File: src/rtl/ucode_sequencer.sv
// ---------------------------------------------------------------------------
// ucode_sequencer
//
// Microcode expansion stage that sits directly after instruction fetch.
// Ordinary instructions pass through a one-cycle register. A macro-op
// (opcode UCODE_OP in in_instr[31:25]) freezes fetch through `control`.
// The stage then issues micro-instructions from an internal writable ROM,
// starting at in_instr[UADDR_W-1:0]. A sequence ends on an entry with its
// last flag set, or is cut off after MAX_LEN micro-ops (sticky err_overrun).
// A single RESUME cycle follows each sequence. It swallows the stale repeat
// of the macro-op that fetch presents while it is being released.
//
// Ports
//   clk          : clock, rising edge
//   rst          : asynchronous reset, active low
//   in_instr     : instruction from fetch
//   in_valid     : in_instr is meaningful
//   stall        : downstream hold; freezes state and registered outputs
//   ucode_we     : ROM write enable (honoured in any state, even under stall)
//   ucode_waddr  : ROM write address
//   ucode_wdata  : ROM entry, bit 32 = last flag, bits 31:0 = micro-op
//   control      : fetch freeze request (combinational)
//   out_instr    : issued instruction (registered)
//   out_valid    : out_instr is valid (registered)
//   out_ucode    : issued instruction came from the ROM (registered)
//   upc          : current micro-PC
//   err_overrun  : sticky, a sequence reached MAX_LEN without a last flag
// ---------------------------------------------------------------------------
module ucode_sequencer #(
  parameter int         UADDR_W  = 6,
  parameter logic [6:0] UCODE_OP = 7'b1110000,
  parameter int         MAX_LEN  = 16
) (
  input  logic               clk,
  input  logic               rst,
  input  logic [31:0]        in_instr,
  input  logic               in_valid,
  input  logic               stall,
  input  logic               ucode_we,
  input  logic [UADDR_W-1:0] ucode_waddr,
  input  logic [32:0]        ucode_wdata,
  output logic               control,
  output logic [31:0]        out_instr,
  output logic               out_valid,
  output logic               out_ucode,
  output logic [UADDR_W-1:0] upc,
  output logic               err_overrun
);

  localparam int ROM_DEPTH = 2 ** UADDR_W;
  localparam int CNT_W     = (MAX_LEN > 1) ? $clog2(MAX_LEN) : 1;

  typedef enum logic [1:0] {
    IDLE   = 2'd0,
    RUN    = 2'd1,
    RESUME = 2'd2
  } state_t;

  state_t             r_state;
  state_t             w_stateNext;
  logic [UADDR_W-1:0] r_upc;
  logic [UADDR_W-1:0] w_upcNext;
  logic [CNT_W-1:0]   r_cnt;
  logic [CNT_W-1:0]   w_cntNext;
  logic [31:0]        r_outInstr;
  logic [31:0]        w_outInstrNext;
  logic               r_outValid;
  logic               w_outValidNext;
  logic               r_outUcode;
  logic               w_outUcodeNext;
  logic               r_errOverrun;
  logic               w_errOverrunNext;
  logic               w_control;
  logic               w_macro;
  logic [32:0]        w_romEntry;

  logic [32:0] r_rom [ROM_DEPTH];

  // ROM contents survive reset; the write lands at the edge, so a read of the
  // same address in the same cycle still sees the old entry.
  always_ff @(posedge clk) begin
    if (ucode_we) begin
      r_rom[ucode_waddr] <= ucode_wdata;
    end
  end

  assign w_romEntry = r_rom[r_upc];
  assign w_macro    = in_valid && (in_instr[31:25] == UCODE_OP);

  // State register.
  always_ff @(posedge clk or negedge rst) begin
    if (!rst) begin
      r_state <= IDLE;
    end else begin
      r_state <= w_stateNext;
    end
  end

  // Datapath registers; every next value comes from the combinational block.
  always_ff @(posedge clk or negedge rst) begin
    if (!rst) begin
      r_upc        <= '0;
      r_cnt        <= '0;
      r_outInstr   <= '0;
      r_outValid   <= 1'b0;
      r_outUcode   <= 1'b0;
      r_errOverrun <= 1'b0;
    end else begin
      r_upc        <= w_upcNext;
      r_cnt        <= w_cntNext;
      r_outInstr   <= w_outInstrNext;
      r_outValid   <= w_outValidNext;
      r_outUcode   <= w_outUcodeNext;
      r_errOverrun <= w_errOverrunNext;
    end
  end

  // Next-state and output logic. Everything holds by default, which also
  // covers stall. control ignores stall so fetch stays frozen throughout.
  always_comb begin
    w_stateNext      = r_state;
    w_upcNext        = r_upc;
    w_cntNext        = r_cnt;
    w_outInstrNext   = r_outInstr;
    w_outValidNext   = r_outValid;
    w_outUcodeNext   = r_outUcode;
    w_errOverrunNext = r_errOverrun;
    w_control        = 1'b0;

    case (r_state)
      IDLE: begin
        w_control = w_macro;
        if (!stall) begin
          if (w_macro) begin
            // The macro-op itself is never issued downstream.
            w_upcNext      = in_instr[UADDR_W-1:0];
            w_cntNext      = '0;
            w_outValidNext = 1'b0;
            w_stateNext    = RUN;
          end else begin
            w_outInstrNext = in_instr;
            w_outValidNext = in_valid;
            w_outUcodeNext = 1'b0;
          end
        end
      end

      RUN: begin
        w_control = 1'b1;
        if (!stall) begin
          w_outInstrNext = w_romEntry[31:0];
          w_outValidNext = 1'b1;
          w_outUcodeNext = 1'b1;
          if (w_romEntry[32]) begin
            w_stateNext = RESUME;
          end else if (r_cnt == CNT_W'(MAX_LEN - 1)) begin
            w_errOverrunNext = 1'b1;
            w_stateNext      = RESUME;
          end else begin
            w_upcNext = r_upc + UADDR_W'(1);
            w_cntNext = r_cnt + CNT_W'(1);
          end
        end
      end

      RESUME: begin
        // Fetch re-presents the frozen macro-op here; it is deliberately dropped.
        if (!stall) begin
          w_outValidNext = 1'b0;
          w_outUcodeNext = 1'b0;
          w_stateNext    = IDLE;
        end
      end

      default: begin
        w_stateNext = IDLE;
      end
    endcase
  end

  assign control     = w_control;
  assign out_instr   = r_outInstr;
  assign out_valid   = r_outValid;
  assign out_ucode   = r_outUcode;
  assign upc         = r_upc;
  assign err_overrun = r_errOverrun;

endmodule
File: config.mk
export PLATFORM = asap7
export DESIGN_NAME = ucode_sequencer
export DESIGN_NICKNAME = d
export VERILOG_FILES = /design/src/rtl/ucode_sequencer.sv
export SDC_FILE = /design/constraint.sdc
export NUM_CORES = 2
export LEC_CHECK = 0
export ABC_AREA = 1
export CORE_ASPECT_RATIO = 1.1
export CORE_MARGIN = 1.2
export CORE_UTILIZATION = 35
export CORNER = WC
export CTS_CLUSTER_DIAMETER = 15
export DETAILED_ROUTE_END_ITERATION = 10
export DONT_BUFFER_PORTS = 1
export GPL_TIMING_DRIVEN = 0
export PLACE_DENSITY = 0.5
export RECOVER_POWER = 50
export SETUP_SLACK_MARGIN = 15.0
export SYNTH_ARGS = -nofsm -noshare
export SYNTH_HDL_FRONTEND = slang
export SYNTH_SLANG_ARGS = --single-unit
File: constraint.sdc
# times in ps, capacitances in fF
create_clock -name clk -period 1113 [get_ports clk]
set_input_delay 111.3 -clock clk [delete_from_list [all_inputs] [get_ports clk]]
set_output_delay 111.3 -clock clk [all_outputs]
set_load 5 [all_outputs]
File: asap7_excerpts/config.mk
# From asap7/config.mk (excerpt)
# A value set with ?= is a default, which the design's own settings replace.
export DONT_USE_CELLS          = *x1p*_ASAP7* *xp*_ASAP7*
export DONT_USE_CELLS          += SDF* ICG*
export MIN_ROUTING_LAYER       ?= M2
export MIN_CLK_ROUTING_LAYER   ?= M4
export MAX_ROUTING_LAYER       ?= M7
File: asap7_excerpts/tech.lef
# From asap7/lef/asap7_tech_1x_201209.lef (excerpt)
LAYER M2
  TYPE ROUTING ;
  DIRECTION HORIZONTAL ;
  WIDTH 0.018 ;
  PITCH 0.045 0.036 ;
END M2
LAYER M3
  TYPE ROUTING ;
  DIRECTION VERTICAL ;
  PITCH 0.036 ;
  WIDTH 0.018 ;
END M3
LAYER M4
  TYPE ROUTING ;
  DIRECTION HORIZONTAL ;
  PITCH 0.048 ;
  WIDTH 0.024 ;
END M4
LAYER M5
  TYPE ROUTING ;
  DIRECTION VERTICAL ;
  PITCH 0.048 ;
  WIDTH 0.024 ;
END M5
LAYER M6
  TYPE ROUTING ;
  DIRECTION HORIZONTAL ;
  PITCH 0.064 ;
  WIDTH 0.032 ;
END M6
LAYER M7
  TYPE ROUTING ;
  DIRECTION VERTICAL ;
  PITCH 0.064 ;
  WIDTH 0.032 ;
  TYPE ROUTING ;
  DIRECTION VERTICAL ;
END M7
# From asap7/lef/asap7sc7p5t_28_R_1x_220121a.lef (excerpt)
SITE asap7sc7p5t
  CLASS CORE ;
  SIZE 0.054 BY 0.270 ;
END asap7sc7p5t
File: asap7_excerpts/setRC.tcl
# From asap7/setRC.tcl (excerpt)
# Resistance in kohm and capacitance in fF, per um of wire. Final timing uses extracted values instead.
set_layer_rc -layer M2 -resistance 4.62311E-02 -capacitance 1.84542E-01
set_layer_rc -layer M3 -resistance 3.63251E-02 -capacitance 1.53955E-01
set_layer_rc -layer M4 -resistance 2.03083E-02 -capacitance 1.89434E-01
set_layer_rc -layer M5 -resistance 1.93005E-02 -capacitance 1.71593E-01
set_layer_rc -layer M6 -resistance 1.18619E-02 -capacitance 1.76146E-01
set_layer_rc -layer M7 -resistance 1.25311E-02 -capacitance 1.47030E-01
set_wire_rc -signal -resistance 3.23151E-02 -capacitance 1.73323E-01
set_wire_rc -clock -resistance 5.13971E-02 -capacitance 1.44549E-01
File: asap7_excerpts/cells.lib
/* Excerpt of the cell library that the flow read, with its values unchanged. It holds, for a
   selection of cell families, the type with the most total area after synthesis. Some cells of the
   worst setup path after synthesis are included. Some of that path's arcs have their delay table,
   with only the index points near the path's slews and loads. Units and nominal conditions, the
   same in each file, are given once. Other cells, attributes and tables are omitted. */
/* asap7/lib/NLDM/asap7sc7p5t_AO_RVT_SS_nldm_211120.lib.gz */
library (asap7sc7p5t_AO_RVT_SS_nldm_211120) {
  delay_model : table_lookup;
  capacitive_load_unit (1,ff);
  leakage_power_unit : "1pW";
  time_unit : "1ps";
  voltage_unit : "1V";
  input_threshold_pct_fall : 50;
  input_threshold_pct_rise : 50;
  nom_temperature : 100;
  nom_voltage : 0.63;
  output_threshold_pct_fall : 50;
  output_threshold_pct_rise : 50;
  slew_lower_threshold_pct_fall : 10;
  slew_lower_threshold_pct_rise : 10;
  slew_upper_threshold_pct_fall : 90;
  slew_upper_threshold_pct_rise : 90;
  operating_conditions (PVT_0P63V_100C) {
    process : 1;
    temperature : 100;
    voltage : 0.63;
  }
  cell (AO21x1_ASAP7_75t_R) {
    area : 0.08748;
    leakage_power () {
      value : 1595.57;
    }
    pin (Y) {
      direction : output;
      function : "(A1 * A2) + (B)";
    }
    pin (A1) {
      direction : input;
      capacitance : 0.514506;
    }
    pin (A2) {
      direction : input;
      capacitance : 0.528252;
    }
    pin (B) {
      direction : input;
      capacitance : 0.529141;
    }
  }
}
/* asap7/lib/NLDM/asap7sc7p5t_INVBUF_RVT_SS_nldm_220122.lib.gz */
library (asap7sc7p5t_INVBUF_RVT_SS_nldm_211120) {
  lu_table_template (delay_template_7x7_x1) {
    variable_1 : input_net_transition;
    variable_2 : total_output_net_capacitance;
  }
  cell (BUFx2_ASAP7_75t_R) {
    area : 0.0729;
    pin (Y) {
      direction : output;
      function : "A";
      timing () {
        related_pin : "A";
        timing_sense : positive_unate;
        timing_type : combinational;
        cell_rise (delay_template_7x7_x1) {
          index_1 ("40, 80, 160");
          index_2 ("5.76, 11.52, 23.04");
          values ( \
            "51.6744, 70.2806, 107.291", \
            "62.1418, 80.8792, 117.768", \
            "76.5867, 95.437, 132.318" \
          );
        }
      }
    }
    pin (A) {
      direction : input;
      capacitance : 0.5065;
    }
  }
}
/* asap7/lib/NLDM/asap7sc7p5t_SEQ_RVT_SS_nldm_220123.lib */
library (asap7sc7p5t_SEQ_RVT_SS_nldm_220123) {
  lu_table_template (delay_template_7x7) {
    variable_1 : input_net_transition;
    variable_2 : total_output_net_capacitance;
  }
  cell (DFFASRHQNx1_ASAP7_75t_R) {
    area : 0.37908;
    pin (QN) {
      direction : output;
      function : "IQN";
      timing () {
        related_pin : "CLK";
        timing_sense : non_unate;
        timing_type : rising_edge;
        cell_fall (delay_template_7x7) {
          index_1 ("5, 10");
          index_2 ("2.88, 5.76");
          values ( \
            "103.894, 124.444", \
            "105.75, 126.286" \
          );
        }
      }
    }
    pin (CLK) {
      direction : input;
      capacitance : 0.433982;
    }
    pin (D) {
      direction : input;
      capacitance : 0.527811;
    }
    pin (RESETN) {
      direction : input;
      capacitance : 0.704025;
    }
    pin (SETN) {
      direction : input;
      capacitance : 1.02641;
    }
    ff (IQN,IQNN) {
      clear : "!SETN";
      clocked_on : "CLK";
      next_state : "!D";
      preset : "!RESETN";
    }
  }
  cell (DFFHQNx1_ASAP7_75t_R) {
    area : 0.2916;
    leakage_power () {
      value : 3148.24;
    }
    pin (QN) {
      direction : output;
      function : "IQN";
    }
    pin (CLK) {
      direction : input;
      capacitance : 0.446638;
    }
    pin (D) {
      direction : input;
      capacitance : 0.524726;
    }
    ff (IQN,IQNN) {
      clocked_on : "CLK";
      next_state : "!D";
    }
  }
}
/* asap7/lib/NLDM/asap7sc7p5t_SIMPLE_RVT_SS_nldm_211120.lib.gz */
library (asap7sc7p5t_SIMPLE_RVT_SS_nldm_211120) {
  lu_table_template (delay_template_7x7_x1) {
    variable_1 : input_net_transition;
    variable_2 : total_output_net_capacitance;
  }
  cell (NAND2x1_ASAP7_75t_R) {
    area : 0.08748;
    pin (Y) {
      direction : output;
      function : "(!A) + (!B)";
      timing () {
        related_pin : "A";
        timing_sense : negative_unate;
        timing_type : combinational;
        cell_fall (delay_template_7x7_x1) {
          index_1 ("20, 40, 80");
          index_2 ("2.88, 5.76, 11.52");
          values ( \
            "24.5065, 37.1576, 62.3612", \
            "29.7093, 42.6, 67.7948", \
            "37.6811, 52.6073, 78.271" \
          );
        }
      }
    }
    pin (A) {
      direction : input;
      capacitance : 0.924899;
    }
    pin (B) {
      direction : input;
      capacitance : 0.924444;
    }
  }
  cell (NOR2x1_ASAP7_75t_R) {
    area : 0.08748;
    leakage_power () {
      value : 1352.53;
    }
    pin (Y) {
      direction : output;
      function : "(!A * !B)";
      timing () {
        related_pin : "B";
        timing_sense : negative_unate;
        timing_type : combinational;
        cell_fall (delay_template_7x7_x1) {
          index_1 ("20, 40, 80");
          index_2 ("0.72, 1.44");
          values ( \
            "15.4593, 19.281", \
            "20.5977, 25.8017", \
            "27.8939, 35.2207" \
          );
        }
      }
    }
    pin (A) {
      direction : input;
      capacitance : 0.940205;
    }
    pin (B) {
      direction : input;
      capacitance : 0.955654;
    }
  }
}
Word level (Yosys, flattened, before mapping)
Memory sizes are Yosys's and may differ from the RTL's.
Cells that the tools add are included.
{ "classes": {"n_addsub": 2, "eq_ne": 12, "n_mux": 34, "n_bitwise": 2, "n_reduce_logical": 10} }
{ "ops": {"columns": ["cell", "count"], "rows": [
  ["32-bit two-way mux", 3],
  ["32-bit case mux with 2 select lines", 1],
  ["6-bit two-way mux", 5],
  ["4-bit two-way mux", 5],
  ["2-bit inequality test (second input constant)", 7],
  ["2-bit two-way mux", 6],
  ["6-bit case mux with 2 select lines", 1],
  ["4-bit AND reduction", 3],
  ["5-bit AND reduction", 2],
  ["1-bit two-way mux", 8],
  ["4-bit case mux with 2 select lines", 1],
  ["7-bit equality test (second input constant)", 1],
  ["6-bit by 1-bit adder with 6-bit output (second input constant)", 1],
  ["1-bit case mux with 3 select lines", 2],
  ["2-bit case mux with 3 select lines", 1],
  ["6-bit AND reduction", 1],
  ["4-bit by 1-bit adder with 4-bit output (second input constant)", 1],
  ["4-bit equality test (second input constant)", 1],
  ["3-bit inequality test (second input constant)", 1],
  ["3-bit nonzero test", 1],
  ["2-bit by 1-bit equality test with 1-bit output (second input constant)", 1],
  ["2-bit equality test (second input constant)", 1],
  ["2-bit logical NOT", 1],
  ["1-bit inverter", 2],
  ["other kinds (3)", 3]
]} }
{ "totals": {"reg_bits": 47, "ramBits": 2112, "output_inout_bits": 42, "mem_count": 1} }
{ "mem_list": {"columns": ["memory", "words", "word_bits", "rd", "rd_clocked_by_memory_dff", "wr", "line", "source"], "rows": [
  ["r_rom", 64, 33, 1, 0, 1, "77", "logic [32:0] r_rom [ROM_DEPTH];"]
]} }

Depth between registers and ports, before layout
{ "logic_depth": {"word_depth": 5, "ltp_mapped": 14, "mapped_depth_nobuf": 12} }

Worst setup path before layout
OpenSTA, ideal clock, no wires.
{ "synth_path": {"kind": "reg2out", "start": "register r_state[1]", "end": "output port control", "t_arrival_ps": 410.4, "required_time_ps": 1001.7, "setup_slack_ps": 591.3, "stages_incl_launch_ff": 7, "path_cell_list": "DFFASRHQNx1 > INVx1 > NOR2x1 > INVx1 > BUFx2 > BUFx2 > NAND2x1"} }
{ "synth_via": {"elab_chain_len": 2, "word_cells_on_any_way": 3} }
{ "synth_rtl": {"columns": ["item", "line", "source"], "rows": [
  ["from (decl)", "59", "state_t r_state;"],
  ["from (signal assigned)", "95", "r_state <= w_stateNext;"],
  ["2-bit by 1-bit equality test with 1-bit output / 2-bit logical NOT (equally long branches)", "130", "case (r_state)"],
  ["1-bit case mux with 2 select lines *", "130", null],
  ["to (decl)", "42", "output logic control,"]
]} }
Mark *: on every way between the ends. The rest lies on a longest branch, timed or not.

Final worst setup path
{ "layout_path": {"start": "register r_upc[1] (netlist: upc[1])", "end": "register r_outInstr[14] (netlist: out_instr[14])"} }
{ "layout_via": {"elab_chain_len": 3} }
{ "layout_rtl": {"columns": ["item", "line", "source"], "rows": [
  ["from (decl)", "61", "logic [UADDR_W-1:0] r_upc;"],
  ["from (signal assigned)", "109", "r_upc <= w_upcNext;"],
  ["memory read 64 x 33 bit", null, null],
  ["32-bit two-way mux", "150", "if (!stall) begin"],
  ["32-bit case mux with 2 select lines", "130", null],
  ["to (signal assigned)", "111", "r_outInstr <= w_outInstrNext;"],
  ["to (decl)", "65", "logic [31:0] r_outInstr;"]
]} }
Every way passes these cells. The select of a mux whose other input is x is not followed.
A chain may end at the register's enable or synchronous reset.

The excerpt's cells in the synthesized netlist
{ "synth_cell_usage": {"columns": ["cell", "count", "total_area_um2"], "rows": [
  ["DFFHQNx1", 2112, 615.859],
  ["AO21x1", 2154, 188.432],
  ["NOR2x1", 1813, 158.601],
  ["BUFx2", 949, 69.182],
  ["NAND2x1", 683, 59.749],
  ["DFFASRHQNx1", 47, 17.817],
  ["other types (29)", 4598, 390.511],
  ["total", 12356, 1500.151]
]} }

Slew, load and delay along the worst setup path after synthesis
OpenSTA, ideal clock, no wires.
{ "synth_path_start": {"kind": "reg2out", "launch_clock_arrival_ps": 0.0} }
{ "synth_arcs": {"columns": ["cell", "arc", "edges", "in_slew_ps", "load_fF", "cell_delay_ps"], "rows": [
  ["DFFASRHQNx1", "CLK to QN", "rise to fall", 0.0, 3.99, 109.9],
  ["INVx1", "A to Y", "fall to rise", 70.4, 3.43, 50.7],
  ["NOR2x1", "B to Y", "rise to fall", 64.4, 1.17, 29.1],
  ["INVx1", "A to Y", "fall to rise", 31.3, 4.35, 43.0],
  ["BUFx2", "A to Y", "rise to rise", 67.2, 7.56, 64.6],
  ["BUFx2", "A to Y", "rise to rise", 59.7, 8.89, 67.0],
  ["NAND2x1", "A to Y", "rise to fall", 68.7, 5.00, 46.0]
]} }
{ "synth_capture": {"t_arrival_ps": 410.4, "required_time_ps": 1001.7, "setup_slack_ps": 591.3} }

==> reports/qor.csv <==
metric;value;unit
p_clk_frac;0.241;
period_share;0.812;
clkTransAtPathRegs;22;ps
die_x;64.8;um
pre_cts_ws;273;ps
path_cells;BUFx6f, BUFx2, BUFx2, BUFx2, OA21x2, OAI21x1, AOI21x1, OAI21x1, AOI21x1, OAI21x1, AOI21x1, BUFx2;
cts_sinks;2159;
synth_largest_area_cell;DFFHQNx1;
io_pins;118;
clk_latency;176;ps
layout.nets;12827;
synth_top_area_frac;0.411;
port_buffers;0;
slowest_delay;131;ps
die_y;71.1;um
dr.pass1.iters;5;
end_kind;register;
drt_wl_total;80800;um
max_slew_margin;-0.118;
p_sw_frac;0.406;
powerDensity;4660;nW/um2
status;finished, violations left;
die_area;4610;um2
cts_buffer_depth;4;
wl_per_cell;5.94;um
synth-simple-area-share;0.157;
cp-start-kind;register;
path_max_fanout;10;
fin_cells;13604;
synth_seq_cells;2159;
p_int;4.45;mW
fin_setup_tns;0;ps
cts_buffers;135;
postCtsSetupRepairBufs;0;
synth-compound-area-share;0.313;
tightest_slew;358;ps
rsz0062_at_grt;false;
placedCellCount;13165;
timing.fmax;1110;MHz
core;4260;um2
synth_top_flop_cell;DFFHQNx1;
slowest_stage;BUFx2;
via_count;129907;
maxSlewViolCount;58;
skew;16.6;ps
total_leakage_power;20000;nW
gp_congestion;0.726;
maxCapViolCount;0;
setup_ws;210;ps
viasPerCell;9.55;
power_frac_comb;0.448;
syn_inst;12356;
antenna_cells;0;
async_flop_share;0.0218;
worst_ep_arrival_time;1035;ps
root_buffer;BUFx16f;
period_needed;903;ps
num_rows;253;
grt_overflow;0;
crit_required;1245;ps
hold_violations;0;
switchingPower;3.05;mW
peakVddDrop;2420;uV
power_frac_seq;0.311;
synth_comb_area_leader;compound AO/OA/AOI/OAI gates;
htreeDepth;4;
crit_top_cell;BUFx2;
synth-adder-area-share;0;
crit_type;register to register;
hp-class;input port to register;
yosysSeqAreaShare;0.422;
synth_cell_type_count;35;
drive_gt1_frac;0.218;
grt_pass1_vias;99861;
synthMostInstantiatedCell;AO21x1;
hpwlAfterDp;60600;um
syn_area;1500;um2
grt_max_degree;48;
syn2layout_area_growth;7.48;%
grtUsageTotal;0.201;
setup_viol;0;
synthTopCellsByArea;DFFHQNx1, AO21x1, NOR2x1;
yosys_warnings;1;
drtIter0Drc;2762;
grt_pass1_wl;98400;um
cts_tree;built;
drt.antenna.violating_nets;0;
syn_avg_cell_area;0.121;um2
synthXorXnorAreaFrac;0;
violations;max-slew violations;
synth_commonest_cells;AO21x1, DFFHQNx1, NOR2x1;
initial_core_util;0.352;
route.detailed.drc;0;
[power by group through the flow]
stage / logic (mW) / registers [mW] / clock network, mW
6_report: 3.36 / 2.34 / 1.81
4_1_cts: 3.23 / 2.34 / 1.79
2_1_floorplan: 2.06 / 2.38 / 0
3_3_place_gp: 3.19 / 2.40 / 0
3_5_place_dp: 3.20 / 2.40 / 0
5_1_grt: 3.34 / 2.35 / 1.84
[per-stage QoR]
stage               power [mW]  area, um2  hold WS [ps]   util
finish                    7.51       1610          18.0  0.378
floorplan                 4.44       1500          80.0      -
global route              7.53       1610          1.66  0.378
CTS                       7.36       1610        0.0429  0.378
global placement          5.58       1520          84.6  0.358
detailed placement        5.59       1520          84.3  0.358
[final timing paths]
kind | from | endpoint | slack, ps | cells past startpoint
hold reg to reg | r_rom[53][30]$_DFFE_PP_ | r_rom[53][30]$_DFFE_PP_ | 97 | 2
hold / removal | ucode_wdata[21] | r_rom[6][21]$_DFFE_PP_ | 18 | 4
min in group asynchronous | rst | out_ucode$_DFFE_PN0P_ | 113 | 5
setup reg to reg | upc[1]$_DFFE_PN0P_ | out_instr[14]$_DFFE_PN0P_ | 210 | 12
max in group asynchronous | rst | out_instr[21]$_DFFE_PN0P_ | 913 | 5
setup / recovery | upc[1]$_DFFE_PN0P_ | out_instr[14]$_DFFE_PN0P_ | 210 | 12
[critical path, delay by kind of cell (launching register included)]
kind | cells | cell delay, ps
compound gates | 7 | 301
buf+inv | 5 | 393
flops | 1 | 86
[cell usage in the layout (no fill, tap or decap), types with 76 or more instances in the layout]
master    instances
BUFx2          1175
OA21x2         1228
AO21x1         2154
AO22x1          290
DFFHQNx1       2112
BUFx24          127
BUFx3            76
NAND2x1         683
OAI21x1         578
NOR2x1         1813
AOI21x1         346
AND3x1          107
INVx1          1778
[layout make-up]
class,instances,area [um2]
Fill cell,20919,2650
Clock buffer,210,69.6
Timing Repair Buffer,212,16.0
Tap cell,761,22.2
Tie cell,47,2.06
Multi-Input combinational cell,7325,705
Sequential cell,2159,634
Buffer,1087,83.5
Clock inverter,19,2.41
Inverter,1784,78.2
[kinds of logic (layout without fill, tap and decap cells)]
family | count (synthesis) | after routing
compound gates | 4663 | 4663
buf+inv | 2871 | 3312
flops | 2159 | 2159
simple gates | 2662 | 2662
other cells | 1 | 47
[metal layers]
metal  up-vias  GRT usage  routed length [um]
M7           -    0.00121                  60
M6           8          0                  60
M5          76     0.0865                5720
M4        1758      0.117               13300
M3       13816      0.381               35900
M2       74020      0.406               25800
M1       40229          -                   -
[flip-flops by register name, summed over array words and instances (netlist names)]
name         cells
r_cnt            4
r_state          2
out_valid        1
r_rom         2112
out_instr       32
upc              6
out_ucode        1
err_overrun      1
[timing repair]
action	4_1_cts	5_1_grt
endpoints found under the hold margin	300	0
setup endpoints to repair	0	0
hold buffers	208	0
Note: power is estimated with default switching activity, not from simulation.
